## src/rtl/cordic_vec_postproc_pkg.sv

```systemverilog
// rtl/cordic_vec_postproc_pkg.sv - shared constants, tag encodings and FSM states for the CORDIC vectoring post-processor
package cordic_vec_postproc_pkg;

    localparam int FRAC   = 11;
    localparam int K_INV  = 1244;
    localparam int PI     = 6434;
    localparam int TWO_PI = 2 * PI;

    // quad_in bit positions from the pre-rotation stage
    localparam int QUAD_CORR_BIT = 1;
    localparam int QUAD_SIGN_BIT = 0;

    typedef enum logic [1:0] {
        ST_IDLE = 2'd0,
        ST_BUSY = 2'd1,
        ST_DONE = 2'd2
    } state_t;

endpackage

```

## src/rtl/cordic_shift_add_mul.sv

```systemverilog
// rtl/cordic_shift_add_mul.sv - sequential unsigned shift-add multiply by a constant, one operand bit per clock
module cordic_shift_add_mul #(
    parameter int          W = 16,
    parameter logic [W-1:0] K = 16'd1244
) (
    input  logic           clk,
    input  logic           rst,
    input  logic           start,
    input  logic [W-1:0]   op_in,
    output logic           busy,
    output logic           done,
    output logic [2*W-1:0] product
);

    localparam int CW = $clog2(W);

    logic [W-1:0]   op;
    logic [2*W-1:0] acc;
    logic [2*W-1:0] addend;
    logic [2*W-1:0] acc_next;
    logic [CW-1:0]  cnt;

    assign addend   = op[0] ? ({{W{1'b0}}, K} << cnt) : '0;
    assign acc_next = acc + addend;
    // done and product look one step ahead so the caller can capture the final sum on the last edge
    assign done     = busy && (cnt == CW'(W - 1));
    assign product  = acc_next;

    always_ff @(posedge clk) begin
        if (!rst) begin
            busy <= 1'b0;
            op   <= '0;
            acc  <= '0;
            cnt  <= '0;
        end else if (start) begin
            busy <= 1'b1;
            op   <= op_in;
            acc  <= '0;
            cnt  <= '0;
        end else if (busy) begin
            acc <= acc_next;
            op  <= op >> 1;
            cnt <= cnt + 1'b1;
            if (done) begin
                busy <= 1'b0;
            end
        end
    end

endmodule

```

## src/rtl/cordic_vec_postproc.sv

```systemverilog
// rtl/cordic_vec_postproc.sv - gain-compensated magnitude and full-range phase from the last vectoring CORDIC stage
module cordic_vec_postproc
    import cordic_vec_postproc_pkg::*;
#(
    parameter int WIDTH = 16
) (
    input  logic                    clk,
    input  logic                    rst,
    input  logic                    in_valid,
    output logic                    in_ready,
    input  logic signed [WIDTH-1:0] x_in,
    input  logic signed [WIDTH-1:0] theta_in,
    input  logic [1:0]              quad_in,
    output logic                    out_valid,
    input  logic                    out_ready,
    output logic signed [WIDTH-1:0] mag_out,
    output logic signed [WIDTH-1:0] phase_out
);

    localparam int PW = WIDTH + 2;
    localparam logic signed [PW-1:0] PI_W     = PW'(PI);
    localparam logic signed [PW-1:0] TWO_PI_W = PW'(TWO_PI);
    localparam logic [2*WIDTH-1:0]   HALF_LSB = (2*WIDTH)'(1) << (FRAC - 1);
    localparam logic [2*WIDTH-1:0]   MAG_MAX  = (2*WIDTH)'((1 << (WIDTH - 1)) - 1);

    state_t state, next_state;

    logic                 mul_start, mul_busy, mul_done;
    logic [WIDTH-1:0]     op_in;
    logic [2*WIDTH-1:0]   product, rounded, shifted;
    logic [WIDTH-1:0]     mag_sat;
    logic signed [PW-1:0] theta_ext, corr, t_raw, t_wrap;
    logic [WIDTH-1:0]     phase_pend;

    // negative X means the vector never reached the positive half-plane: clamp to zero
    assign op_in = x_in[WIDTH-1] ? '0 : x_in;

    cordic_shift_add_mul #(
        .W (WIDTH),
        .K (WIDTH'(K_INV))
    ) u_mul (
        .clk     (clk),
        .rst     (rst),
        .start   (mul_start),
        .op_in   (op_in),
        .busy    (mul_busy),
        .done    (mul_done),
        .product (product)
    );

    assign rounded = product + HALF_LSB;
    assign shifted = rounded >> FRAC;
    assign mag_sat = (shifted > MAG_MAX) ? WIDTH'(MAG_MAX) : WIDTH'(shifted);

    always_comb begin
        theta_ext = {{2{theta_in[WIDTH-1]}}, theta_in};
        corr      = '0;
        if (quad_in[QUAD_CORR_BIT]) begin
            corr = quad_in[QUAD_SIGN_BIT] ? -PI_W : PI_W;
        end
        t_raw  = theta_ext + corr;
        t_wrap = t_raw;
        if (t_raw > PI_W) begin
            t_wrap = t_raw - TWO_PI_W;
        end else if (t_raw <= -PI_W) begin
            t_wrap = t_raw + TWO_PI_W;
        end
    end

    always_comb begin
        next_state = state;
        in_ready   = 1'b0;
        out_valid  = 1'b0;
        mul_start  = 1'b0;
        case (state)
            ST_IDLE: begin
                in_ready = !mul_busy;
                if (in_valid && !mul_busy) begin
                    mul_start  = 1'b1;
                    next_state = ST_BUSY;
                end
            end
            ST_BUSY: begin
                if (mul_done) begin
                    next_state = ST_DONE;
                end
            end
            ST_DONE: begin
                out_valid = 1'b1;
                if (out_ready) begin
                    next_state = ST_IDLE;
                end
            end
            default: next_state = ST_IDLE;
        endcase
    end

    always_ff @(posedge clk) begin
        if (!rst) begin
            state      <= ST_IDLE;
            mag_out    <= '0;
            phase_out  <= '0;
            phase_pend <= '0;
        end else begin
            state <= next_state;
            if (mul_start) begin
                phase_pend <= WIDTH'(t_wrap);
            end
            if (state == ST_BUSY && mul_done) begin
                mag_out   <= mag_sat;
                phase_out <= phase_pend;
            end
        end
    end

endmodule

```

## config.mk

```make
export PLATFORM = asap7
export DESIGN_NAME = cordic_vec_postproc
export DESIGN_NICKNAME = d
export VERILOG_FILES = /design/src/rtl/cordic_vec_postproc_pkg.sv /design/src/rtl/cordic_shift_add_mul.sv /design/src/rtl/cordic_vec_postproc.sv
export SDC_FILE = /design/constraint.sdc
export NUM_CORES = 1
export LEC_CHECK = 0
export BUFFER_PORTS_ARGS = -buffer_cell BUFx2_ASAP7_75t_R
export CORE_MARGIN = 2
export CORE_UTILIZATION = 25
export CORNER = TC
export CTS_BUF_LIST = BUFx8_ASAP7_75t_R
export DETAILED_ROUTE_END_ITERATION = 10
export GPL_TIMING_DRIVEN = 0
export PLACE_DENSITY = 0.53
export SLEW_MARGIN = 30
export SYNTH_ARGS = -nofsm -noshare
export SYNTH_HDL_FRONTEND = slang
export SYNTH_SLANG_ARGS = --single-unit
```

## constraint.sdc

```tcl
# times in ps, capacitances in fF
create_clock -name clk -period 1810 [get_ports clk]
set_input_delay 362 -clock clk [delete_from_list [all_inputs] [get_ports clk]]
set_output_delay 362 -clock clk [all_outputs]
set_load 3 [all_outputs]
```

==> results.py, run 1 <==
metrics = {
    "detailed_routing": {
        "vias_per_cell": 7.78,
        "num_vias": 11100,
        "routed_wl_um": 3730,
        "drt_iter0_drc": 291,
        "drc": 0,
        "drtPass1Iterations": 4,
        "wl_per_cell_um": 2.60,
        "antenna_left": 0,
    },
    "global_routing": {
        "grt_max_degree": 17,
        "grt_overflow": 0,
        "grt_pass1_vias": 9926,
        "grt_util_all_layers": 0.0571,
        "grt_pass1_wl_um": 5550,
    },
    "clock_network": {
        "clk_path_buf_depth": 2,
        "cts_buffers": 9,
        "ctsRootBufferMaster": "BUFx8",
        "clk_pin_slew_ps": 19,
        "cts_resized": 0,
        "cts_tree": "built",
        "htree_levels": 3,
        "cts.sinks": 99,
        "ctsHoldBuffers": 0,
        "insertion_delay_ps": 60,
        "cts_setup_buffers": 0,
    },
    "setup_path": {
        "path_cells": "BUFx2 -> BUFx2 -> NAND2x1 -> FAx1 -> INVx1 -> FAx1 -> OA211x2 -> NOR2x1 -> NAND2x1 -> OAI21x1 -> OA211x2 -> OR4x1 -> XNOR2x2 -> AO211x2 -> OA21x2 -> BUFx2 -> AO32x1 -> XNOR2x2 -> OA21x2",
        "critPathMaxStageDelay_ps": 48,
        "path_buf_inv": 4,
        "cp_data_required_time_ps": 1864,
        "path_max_fanout": 10,
        "worstSetupEndpointType": "flop",
        "timing.critical_path.from": "quad_in[1]",
        "path_class": "input port to flop",
        "worstPathArrival_ps": 978,
        "crit_top_cell": "BUFx2",
        "critPathLaunchType": "input port",
        "path_delay_family": "compound AO/OA/AOI/OAI gates",
        "critPathSlowestCell": "FAx1",
        "r2r-start": "u_mul.cnt[1]",
    },
    "floorplanning": {
        "num_rows": 86,
        "dieWidth_um": 27.6,
        "core_um2": 547,
        "die-height_um": 27.6,
        "dieArea_um2": 764,
        "initial_core_util": 0.256,
        "ios": 72,
    },
    "timing": {
        "fin_ws_ps": 887,
        "setup-violations-final": 0,
        "final.setup_skew_ps": 4.93,
        "fin_crit_sh": 0.510,
        "setup_tns_ps": 0,
        "rsz0062_at_grt": "false",
        "timing.fmax_mhz": 1080,
        "finalCriticalPeriod_ps": 923,
        "relSlewSlack": 0.486,
        "maxSlewViolCount": 0,
        "final-hold-violation-count": 0,
        "worst_pin_slew_ps": 164,
    },
    "synth": {
        "synth_cells": 1176,
        "synth_top_area_share": 0.207,
        "synth-seq-cells": 99,
        "synth_flop_cell": "DFFHQNx1",
        "ys_async_sr_fraction": 0,
        "syn_nets": 1217,
        "synth_top_area_cell": "DFFHQNx1",
        "ys_warn_count": 1,
        "avgSynthCellArea_um2": 0.119,
        "synth.area.top_cells": "DFFHQNx1 (21%), OA21x2 (7.0%), XNOR2x2 (7.0%), NAND2x1 (4.4%), AND2x2 (4.3%)",
        "yosysUniqueCellTypes": 48,
        "netlist_area_um2": 140,
        "ys_seq_area_frac": 0.207,
    },
    "final_layout": {
        "finalNetCount": 1294,
        "nFillCells": 2521,
        "syn2layout_area_growth_pct": 8.63,
        "drive_above_1_share": 0.432,
        "fin_cells": 1430,
        "final_util": 0.278,
        "num_antenna_cells": 0,
    },
    "power_and_ir_drop": {
        "ir_drop_mv": 0.472,
        "p_per_area_nw_per_um2": 1100,
        "power.leakage_nw": 152,
    },
    "placed_design": {
        "portBuffers": 66,
        "place.gp.congestion": 0.574,
        "post-place-ws_ps": 825,
        "hpwl_um": 2930,
        "dp_cells": 1414,
    },
    "flow_run": {
        "max_cap_violations": 0,
    },
    "status": {
        "status": "complete, no violations",
    },
    "min_path": {
        "hp-class": "flop to flop",
        "hold_path_startpoint": "state[1]",
    },
}
==> area by class of cell <==
class	instances	area [µm²]	share of cell area
plain buffers	83	7.07	0.0466
clock buffers	10	1.75	0.0115
multi-input cells	876	98.6	0.650
tie cells	1	0.0437	0.000288
flip-flops and latches	99	28.9	0.190
repair buffers	66	4.81	0.0317
clock inverters	6	0.481	0.00317
inverters	117	5.16	0.0340
well taps	172	5.02	0.0330
==> synthesized netlist by cell type, types with 9 or more instances <==
| cell | instances |
|---|---|
| AND2x2 | 69 |
| AND3x1 | 64 |
| AND4x1 | 19 |
| AND5x1 | 9 |
| AO21x1 | 68 |
| AO221x1 | 11 |
| AO32x1 | 27 |
| AOI21x1 | 9 |
| BUFx2 | 63 |
| BUFx3 | 11 |
| DFFHQNx1 | 99 |
| INVx1 | 114 |
| NAND2x1 | 71 |
| NOR2x1 | 57 |
| NOR3x1 | 14 |
| OA211x2 | 49 |
| OA21x2 | 96 |
| OA31x2 | 26 |
| OAI21x1 | 26 |
| OR2x2 | 24 |
| OR3x1 | 62 |
| OR4x1 | 19 |
| XNOR2x2 | 61 |
| XOR2x2 | 23 |
==> kinds of logic (layout without fill, tap and decap cells) <==
kind of cell             Yosys count  after routing  share of synthesized area
flip-flops                        99             99                      0.207
other                              1              1                   0.000313
adder cells (fa/ha/maj)            9              9                     0.0100
AO/OA/AOI/OAI                    357            357                      0.312
XOR/XNOR                          84             84                     0.0964
AND/OR/NAND/NOR                  426            426                      0.288
buffers and inverters            200            282                     0.0875
==> sequential cells by signal, indices dropped and copies added, names as in the netlist <==
name	flops
mag_out	15
u_mul.acc	30
state	2
u_mul.cnt	4
u_mul.busy	1
u_mul.op	15
phase_out	16
phase_pend	16
==> where the power goes <==
part / switching [W] / internal (W)
logic: 0.0000279 / 0.0000227
registers: 0.00000213 / 0.0000684
clock network: 0.0000253 / 0.0000203
total: 0.0000554 / 0.000111
==> cells in the final DEF (no fill, tap or decap), types with 9 or more instances in the layout <==
cell	n
BUFx2	129
INVx1	114
DFFHQNx1	99
OA21x2	96
NAND2x1	71
AND2x2	69
AO21x1	68
AND3x1	64
OR3x1	62
XNOR2x2	61
NOR2x1	57
OA211x2	49
AO32x1	27
OAI21x1	26
OA31x2	26
OR2x2	24
XOR2x2	23
OR4x1	19
AND4x1	19
NOR3x1	14
BUFx3	11
AO221x1	11
BUFx8	10
AOI21x1	9
AND5x1	9
==> through the flow <==
step | hold slack [ps] | total power (W) | cell area (µm²)
floorplan | 56.8 | 0.000115 | 140
global placement | 59.6 | 0.000124 | 150
detailed placement | 59.8 | 0.000124 | 150
CTS | 59.9 | 0.000168 | 152
global route | 61.1 | 0.000172 | 152
finish | 60.0 | 0.000167 | 152
==> final timing paths <==
path | slack, ps | depth (start not counted) | to
worst min register to register | 60 | 1 | state[0]
worst max-delay path | 887 | 19 | phase_pend[8]
worst max register to register | 1152 | 15 | mag_out[1]
worst min-delay path | 60 | 1 | state[0]
==> layer usage <==
layer  track usage  wire length (µm)  vias up  share of wire
M7               0                 0        -              0
M6               0                 0        0              0
M5          0.0117                80        0          0.021
M4          0.0161               314       61          0.084
M3           0.112              1750      551           0.47
M2           0.136              1580     6197           0.42
M1               -                 -     4321              -
(Power assumes the default switching activity.)
==> inputs of run 2 (changes only) <==
--- a/config.mk
+++ b/config.mk
@@ -5,6 +5,7 @@
 export SDC_FILE = /design/constraint.sdc
 export NUM_CORES = 1
 export LEC_CHECK = 0
+export ABC_AREA = 1
 export BUFFER_PORTS_ARGS = -buffer_cell BUFx2_ASAP7_75t_R
 export CORE_MARGIN = 2
 export CORE_UTILIZATION = 25
@@ -12,7 +13,7 @@
 export CTS_BUF_LIST = BUFx8_ASAP7_75t_R
 export DETAILED_ROUTE_END_ITERATION = 10
 export GPL_TIMING_DRIVEN = 0
-export PLACE_DENSITY = 0.53
+export PLACE_DENSITY = 0.54
 export SLEW_MARGIN = 30
 export SYNTH_ARGS = -nofsm -noshare
 export SYNTH_HDL_FRONTEND = slang
==> constraint.sdc (replaced) <==
# times in ps, capacitances in fF
create_clock -name clk -period 820 [get_ports clk]
set_input_delay 164 -clock clk [delete_from_list [all_inputs] [get_ports clk]]
set_output_delay 164 -clock clk [all_outputs]
set_load 3 [all_outputs]
==> run 2 against run 1 <==
Clock-buffer cell count down 1. Clock skew up 0.88 ps. Die area down 5.0%. Final cell count down 1.5%. Cell area down 5.0%. Critical path depth up 4. Core utilization about the same. Area after synthesis down 5.8%. Sequential power up 130%. Synthesized cell count down 1.7%. First-iteration DRC count down 62%.
==> results.py, run 2 <==
metrics = {
    "status": {
        "status": "complete, no violations",
    },
    "setup_path": {
        "path_cells": "BUFx2 -> NAND2x1 -> BUFx2 -> FAx1 -> INVx1 -> OR3x1 -> AO21x1 -> OA21x2 -> OAI21x1 -> NAND3x1 -> OAI21x1 -> AND3x1 -> NOR2x1 -> FAx1 -> INVx1 -> NAND2x1 -> NOR2x1 -> INVx1 -> OAI21x1 -> NOR2x1 -> NOR2x1 -> AOI21x1 -> AOI21x1",
        "cp_data_required_time_ps": 866,
        "worstPathArrival_ps": 813,
        "worstSetupEndpointType": "flop",
        "critPathMaxStageDelay_ps": 92,
        "critPathLaunchType": "input port",
        "reg2reg_setup_slack_ps": 203,
        "crit_top_cell": "NOR2x1",
        "path_max_fanout": 11,
        "path_class": "input port to flop",
        "path_buf_inv": 5,
        "path_delay_family": "simple AND/OR/NAND/NOR gates",
        "critPathSlowestCell": "FAx1",
    },
    "synth": {
        "synth_flop_cell": "DFFHQNx1",
        "netlist_area_um2": 132,
        "synth.area.top_cells": "DFFHQNx1 (22%), AOI21x1 (12%), NOR2x1 (7.8%), NAND2x1 (7.8%), OAI21x1 (7.2%)",
        "avgSynthCellArea_um2": 0.114,
        "syn_nets": 1197,
        "ys_warn_count": 1,
        "synth_top_area_cell": "DFFHQNx1",
        "ys_async_sr_fraction": 0,
        "ys_seq_area_frac": 0.219,
        "yosysUniqueCellTypes": 34,
        "synth_top_area_share": 0.219,
        "yosys-top-cells-count": "INVx1 (169), AOI21x1 (133), NOR2x1 (118), NAND2x1 (117), DFFHQNx1 (99)",
        "synth-seq-cells": 99,
        "synth_cells": 1156,
        "yosysMostFrequentCell": "INVx1",
    },
    "floorplanning": {
        "dieWidth_um": 26.9,
        "core_um2": 519,
        "die-height_um": 26.9,
        "ios": 72,
        "num_rows": 84,
        "dieArea_um2": 726,
        "initial_core_util": 0.254,
    },
    "clock_network": {
        "cts_tree": "built",
        "cts_buffers": 9,
        "ctsHoldBuffers": 0,
        "insertion_delay_ps": 61,
        "ctsRootBufferMaster": "BUFx8",
        "htree_levels": 3,
        "cts.sinks": 99,
        "cts_setup_buffers": 0,
        "cts_resized": 0,
        "clk_path_buf_depth": 2,
        "clk_pin_slew_ps": 20,
    },
    "timing": {
        "setup_tns_ps": 0,
        "rsz0062_at_grt": "false",
        "fin_ws_ps": 53.1,
        "worst_pin_slew_ps": 161,
        "relSlewSlack": 0.497,
        "final.setup_skew_ps": 5.80,
        "fin_crit_sh": 0.935,
        "finalCriticalPeriod_ps": 767,
        "final-hold-violation-count": 0,
        "timing.fmax_mhz": 1300,
        "maxSlewViolCount": 0,
        "setup-violations-final": 0,
    },
    "detailed_routing": {
        "wl_m3_um": 1560,
        "wl_per_cell_um": 2.14,
        "m2_length_um": 1220,
        "drc": 0,
        "drt_iter0_drc": 110,
        "vias_per_cell": 6.64,
        "routed-wl-m4_um": 175,
        "drtPass1Iterations": 3,
        "num_vias": 9352,
        "antenna_left": 0,
        "routed_wl_um": 3020,
    },
    "final_layout": {
        "final_util": 0.278,
        "fin_cells": 1409,
        "layout_commonest_cell": "INVx1",
        "num_antenna_cells": 0,
        "largest-register": "u_mul.acc",
        "most-common-layout-cells": "INVx1 (170), AOI21x1 (133), NOR2x1 (118)",
        "syn2layout_area_growth_pct": 9.53,
        "finalNetCount": 1277,
        "drive_above_1_share": 0.288,
        "top_regs": "u_mul.acc (30), phase_out (16), phase_pend (16)",
        "largest_register_ffs": 30,
    },
    "placed_design": {
        "hpwl_um": 2590,
        "dp_cells": 1393,
        "post-place-ws_ps": -16.8,
        "place.gp.congestion": 0.564,
        "portBuffers": 69,
    },
    "power_and_ir_drop": {
        "power_switching_share": 0.370,
        "pwr-share-comb": 0.352,
        "p_per_area_nw_per_um2": 2760,
        "power_frac_seq": 0.402,
        "pwr-share-clk": 0.246,
        "power.leakage_nw": 128,
        "ir_drop_mv": 1.06,
        "finalPower_w": 0.000399,
        "power.switching_w": 0.000147,
        "internal-power_w": 0.000251,
    },
    "global_routing": {
        "grt_pass1_vias": 8904,
        "grt_max_degree": 18,
        "grt_util_all_layers": 0.0508,
        "m4_usage": 0.0141,
        "use_m3": 0.111,
        "gr-usage-m2": 0.108,
        "top_usage_layer": "M3",
        "grt_pass1_wl_um": 4750,
        "grt_overflow": 0,
    },
    "flow_run": {
        "max_cap_violations": 0,
    },
    "min_path": {
        "hp-class": "flop to flop",
    },
}
[run 2: final cells by class]
type | count | area, µm²
plain buffers | 38 | 3.53
clock buffers | 9 | 1.57
clock inverters | 7 | 1.05
fillers | 2419 | 375
inverters | 188 | 8.53
multi-input cells | 830 | 90.7
flip-flops and latches | 99 | 28.9
well taps | 168 | 4.90
tie cells | 1 | 0.0437
repair buffers | 69 | 5.03
[run 2: path summary, 6_finish.rpt]
kind            startpoint       endpoint  depth (start not counted)
min          phase_out[13]  phase_out[13]                          1
min reg2reg  phase_out[13]  phase_out[13]                          1
max reg2reg   u_mul.cnt[0]     mag_out[1]                         21
max             quad_in[1]  phase_pend[9]                         23
[run 2: power groups by stage]
stage,combinational [W],sequential (W),clock (W)
floorplan,0.000124,0.000166,0
global placement,0.000140,0.000166,0
detailed placement,0.000141,0.000166,0
CTS,0.000141,0.000161,0.000100
global route,0.000148,0.000161,0.000105
finish,0.000140,0.000160,0.0000981
[run 2: kinds of logic (layout without fill, tap and decap cells)]
| kind of cell | after synthesis | count (layout) | synth area share |
|---|---|---|---|
| DFF | 99 | 99 | 0.219 |
| AOI/OAI and AO/OA | 384 | 384 | 0.318 |
| and+or+nand+nor | 376 | 376 | 0.285 |
| adders and majority gates | 3 | 3 | 0.00465 |
| buffers and inverters | 226 | 311 | 0.0916 |
| other | 1 | 1 | 0.000332 |
| xor gates and xnor gates | 67 | 67 | 0.0817 |
[run 2: through the flow]
stage	instance area, µm²	hold slack, ps
final	144	52.7
after global routing	144	55.4
after CTS	144	53.3
after detailed placement	142	53.3
after global placement	142	53.0
after floorplan	132	51.4
[run 2: metal layers]
layer | up-vias | part of all wire
M1 | 3878 | -
M2 | 5159 | 0.40
M3 | 254 | 0.52
M4 | 61 | 0.058
M5 | 0 | 0.021
M6 | 0 | 0
M7 | - | 0
==> inputs of run 3 (changes only) <==
--- a/config.mk
+++ b/config.mk
@@ -6,14 +6,14 @@
 export NUM_CORES = 1
 export LEC_CHECK = 0
 export ABC_AREA = 1
-export BUFFER_PORTS_ARGS = -buffer_cell BUFx2_ASAP7_75t_R
-export CORE_MARGIN = 2
+export CORE_MARGIN = 2.5
 export CORE_UTILIZATION = 25
 export CORNER = TC
 export CTS_BUF_LIST = BUFx8_ASAP7_75t_R
 export DETAILED_ROUTE_END_ITERATION = 10
+export DONT_BUFFER_PORTS = 1
 export GPL_TIMING_DRIVEN = 0
-export PLACE_DENSITY = 0.54
+export PLACE_DENSITY = 0.53
 export SLEW_MARGIN = 30
 export SYNTH_ARGS = -nofsm -noshare
 export SYNTH_HDL_FRONTEND = slang
==> run 3 against run 2 <==
Combinational power is 3% lower. First-iteration DRC count up 22%. Register-to-register slack is essentially flat. Maximum frequency down 1.0%. Final cell count decreased by 5.0%. Clock skew is 1.3 ps lower. Cell area fell by 3.5%. Critical path type unchanged. Routed wire length rose by 1.1%. Clock power decreased by 0.9%. Worst setup slack worse by 8.1 ps. Critical endpoint is now phase_pend[15]. Clock-buffer cell count did not move.
==> results.py, run 3 (synthesis results as in run 2) <==
metrics = {
    "min_path": {
        "hp-class": "flop to flop",
    },
    "timing": {
        "finalCriticalPeriod_ps": 775,
        "relSlewSlack": 0.487,
        "rsz0062_at_grt": "false",
        "timing.fmax_mhz": 1290,
        "worst_hold_slack_ps": 53.1,
        "worst_pin_slew_ps": 164,
        "fin_ws_ps": 45.0,
        "final-hold-violation-count": 0,
        "maxSlewViolCount": 0,
        "setup-violations-final": 0,
        "final.setup_skew_ps": 4.46,
        "fin_crit_sh": 0.945,
    },
    "power_and_ir_drop": {
        "p_per_area_nw_per_um2": 2830,
        "ir_drop_mv": 1.01,
        "power.leakage_nw": 122,
    },
    "setup_path": {
        "path_cells": "BUFx2 -> NAND2x1 -> BUFx2 -> FAx1 -> INVx1 -> OR3x1 -> AO21x1 -> OA21x2 -> OAI21x1 -> NAND3x1 -> OAI21x1 -> AND3x1 -> NOR2x1 -> FAx1 -> INVx1 -> NAND2x1 -> NOR2x1 -> INVx1 -> OAI21x1 -> NOR2x1 -> NOR2x1 -> AOI21x1 -> AOI21x1",
        "crit_top_cell": "NOR2x1",
        "critPathLaunchType": "input port",
        "path_max_fanout": 11,
        "path_delay_family": "simple AND/OR/NAND/NOR gates",
        "path_buf_inv": 5,
        "worstPathArrival_ps": 819,
        "critPathSlowestCell": "FAx1",
        "cp_data_required_time_ps": 864,
        "path_class": "input port to flop",
        "critPathMaxStageDelay_ps": 96,
        "worstSetupEndpointType": "flop",
    },
    "global_routing": {
        "grt_max_degree": 18,
        "grt_overflow": 0,
        "grt_pass1_wl_um": 4660,
        "grt_util_all_layers": 0.0470,
        "grt_pass1_vias": 8576,
    },
    "placed_design": {
        "portBuffers": 0,
        "dp_cells": 1324,
        "post-place-ws_ps": -24.9,
        "place.gp.congestion": 0.555,
        "hpwl_um": 2610,
    },
    "floorplanning": {
        "ios": 72,
        "initial_core_util": 0.254,
        "num_rows": 84,
        "dieArea_um2": 781,
        "dieWidth_um": 27.9,
        "die-height_um": 27.9,
        "core_um2": 519,
    },
    "final_layout": {
        "layout_commonest_cell": "INVx1",
        "finalNetCount": 1208,
        "top_regs": "u_mul.acc (30), phase_out (16), phase_pend (16)",
        "num_antenna_cells": 0,
        "final_util": 0.268,
        "nFillCells": 2357,
        "largest_register_ffs": 30,
        "largest-register": "u_mul.acc",
        "drive_above_1_share": 0.247,
        "multi_input_area_um2": 90.7,
        "most-common-layout-cells": "INVx1 (169), AOI21x1 (133), NOR2x1 (118)",
        "fin_cells": 1339,
        "final-seq-area_um2": 28.9,
        "syn2layout_area_growth_pct": 5.68,
    },
    "clock_network": {
        "cts.sinks": 99,
        "insertion_delay_ps": 59,
        "ctsHoldBuffers": 0,
        "clk_path_buf_depth": 2,
        "cts_buffers": 9,
        "cts_setup_buffers": 0,
        "cts_resized": 0,
        "cts_tree": "built",
        "ctsRootBufferMaster": "BUFx8",
        "htree_levels": 3,
        "clk_pin_slew_ps": 19,
    },
    "detailed_routing": {
        "drt_iter0_drc": 134,
        "wl_per_cell_um": 2.28,
        "num_vias": 9139,
        "drtPass1Iterations": 3,
        "drc": 0,
        "routed_wl_um": 3050,
        "antenna_left": 0,
        "vias_per_cell": 6.83,
    },
    "flow_run": {
        "max_cap_violations": 0,
    },
    "status": {
        "status": "complete, no violations",
    },
}
run 3: worst paths after layout:
path,depth (start not counted),startpoint,slack (ps),endpoint
worst min-delay path,1,phase_out[7],53,phase_out[7]
worst max-delay path,23,quad_in[1],45,phase_pend[15]
worst min register to register,1,phase_out[7],53,phase_out[7]
worst max register to register,21,u_mul.cnt[0],204,mag_out[5]
run 3: area by class of cell:
type,count,area share
inverter,188,0.0613
clock buffer,9,0.0113
clock inverter,6,0.00723
buffer,38,0.0254
multi-input combinational,830,0.652
tap,168,0.0352
tie,1,0.000314
sequential,99,0.207
run 3: worst register-to-register path, delay by kind of cell, from the launching register on:
family	cells	stage delay, ps
AO/OA/AOI/OAI	6	156
flip-flops	1	73
AND/OR/NAND/NOR	10	241
buffers and inverters	5	133
run 3: per-layer routing:
layer | global-route usage | vias to the layer above | wire length, µm
M2 | 0.0987 | 5068 | 1210
M7 | 0 | - | 0
M3 | 0.100 | 264 | 1560
M1 | - | 3738 | -
M5 | 0.0136 | 0 | 95
M6 | 0 | 0 | 0
M4 | 0.0139 | 69 | 187
run 3: power by group:
| part | leakage, nW | total (W) | switching, W | internal, W |
|---|---|---|---|---|
| sequential | 21.9 | 0.000160 | 0.00000629 | 0.000154 |
| combinational | 96.9 | 0.000136 | 0.0000834 | 0.0000527 |
| clock | 2.87 | 0.0000972 | 0.0000554 | 0.0000418 |
| total | 122 | 0.000394 | 0.000145 | 0.000249 |
run 3: per-stage QoR:
step	area (µm²)	total power (W)	setup TNS, ps
after CTS	139	0.000398	0
after detailed placement	137	0.000303	-143
after floorplan	132	0.000289	0
final	139	0.000394	0
after global routing	139	0.000409	0
after global placement	137	0.000303	-122
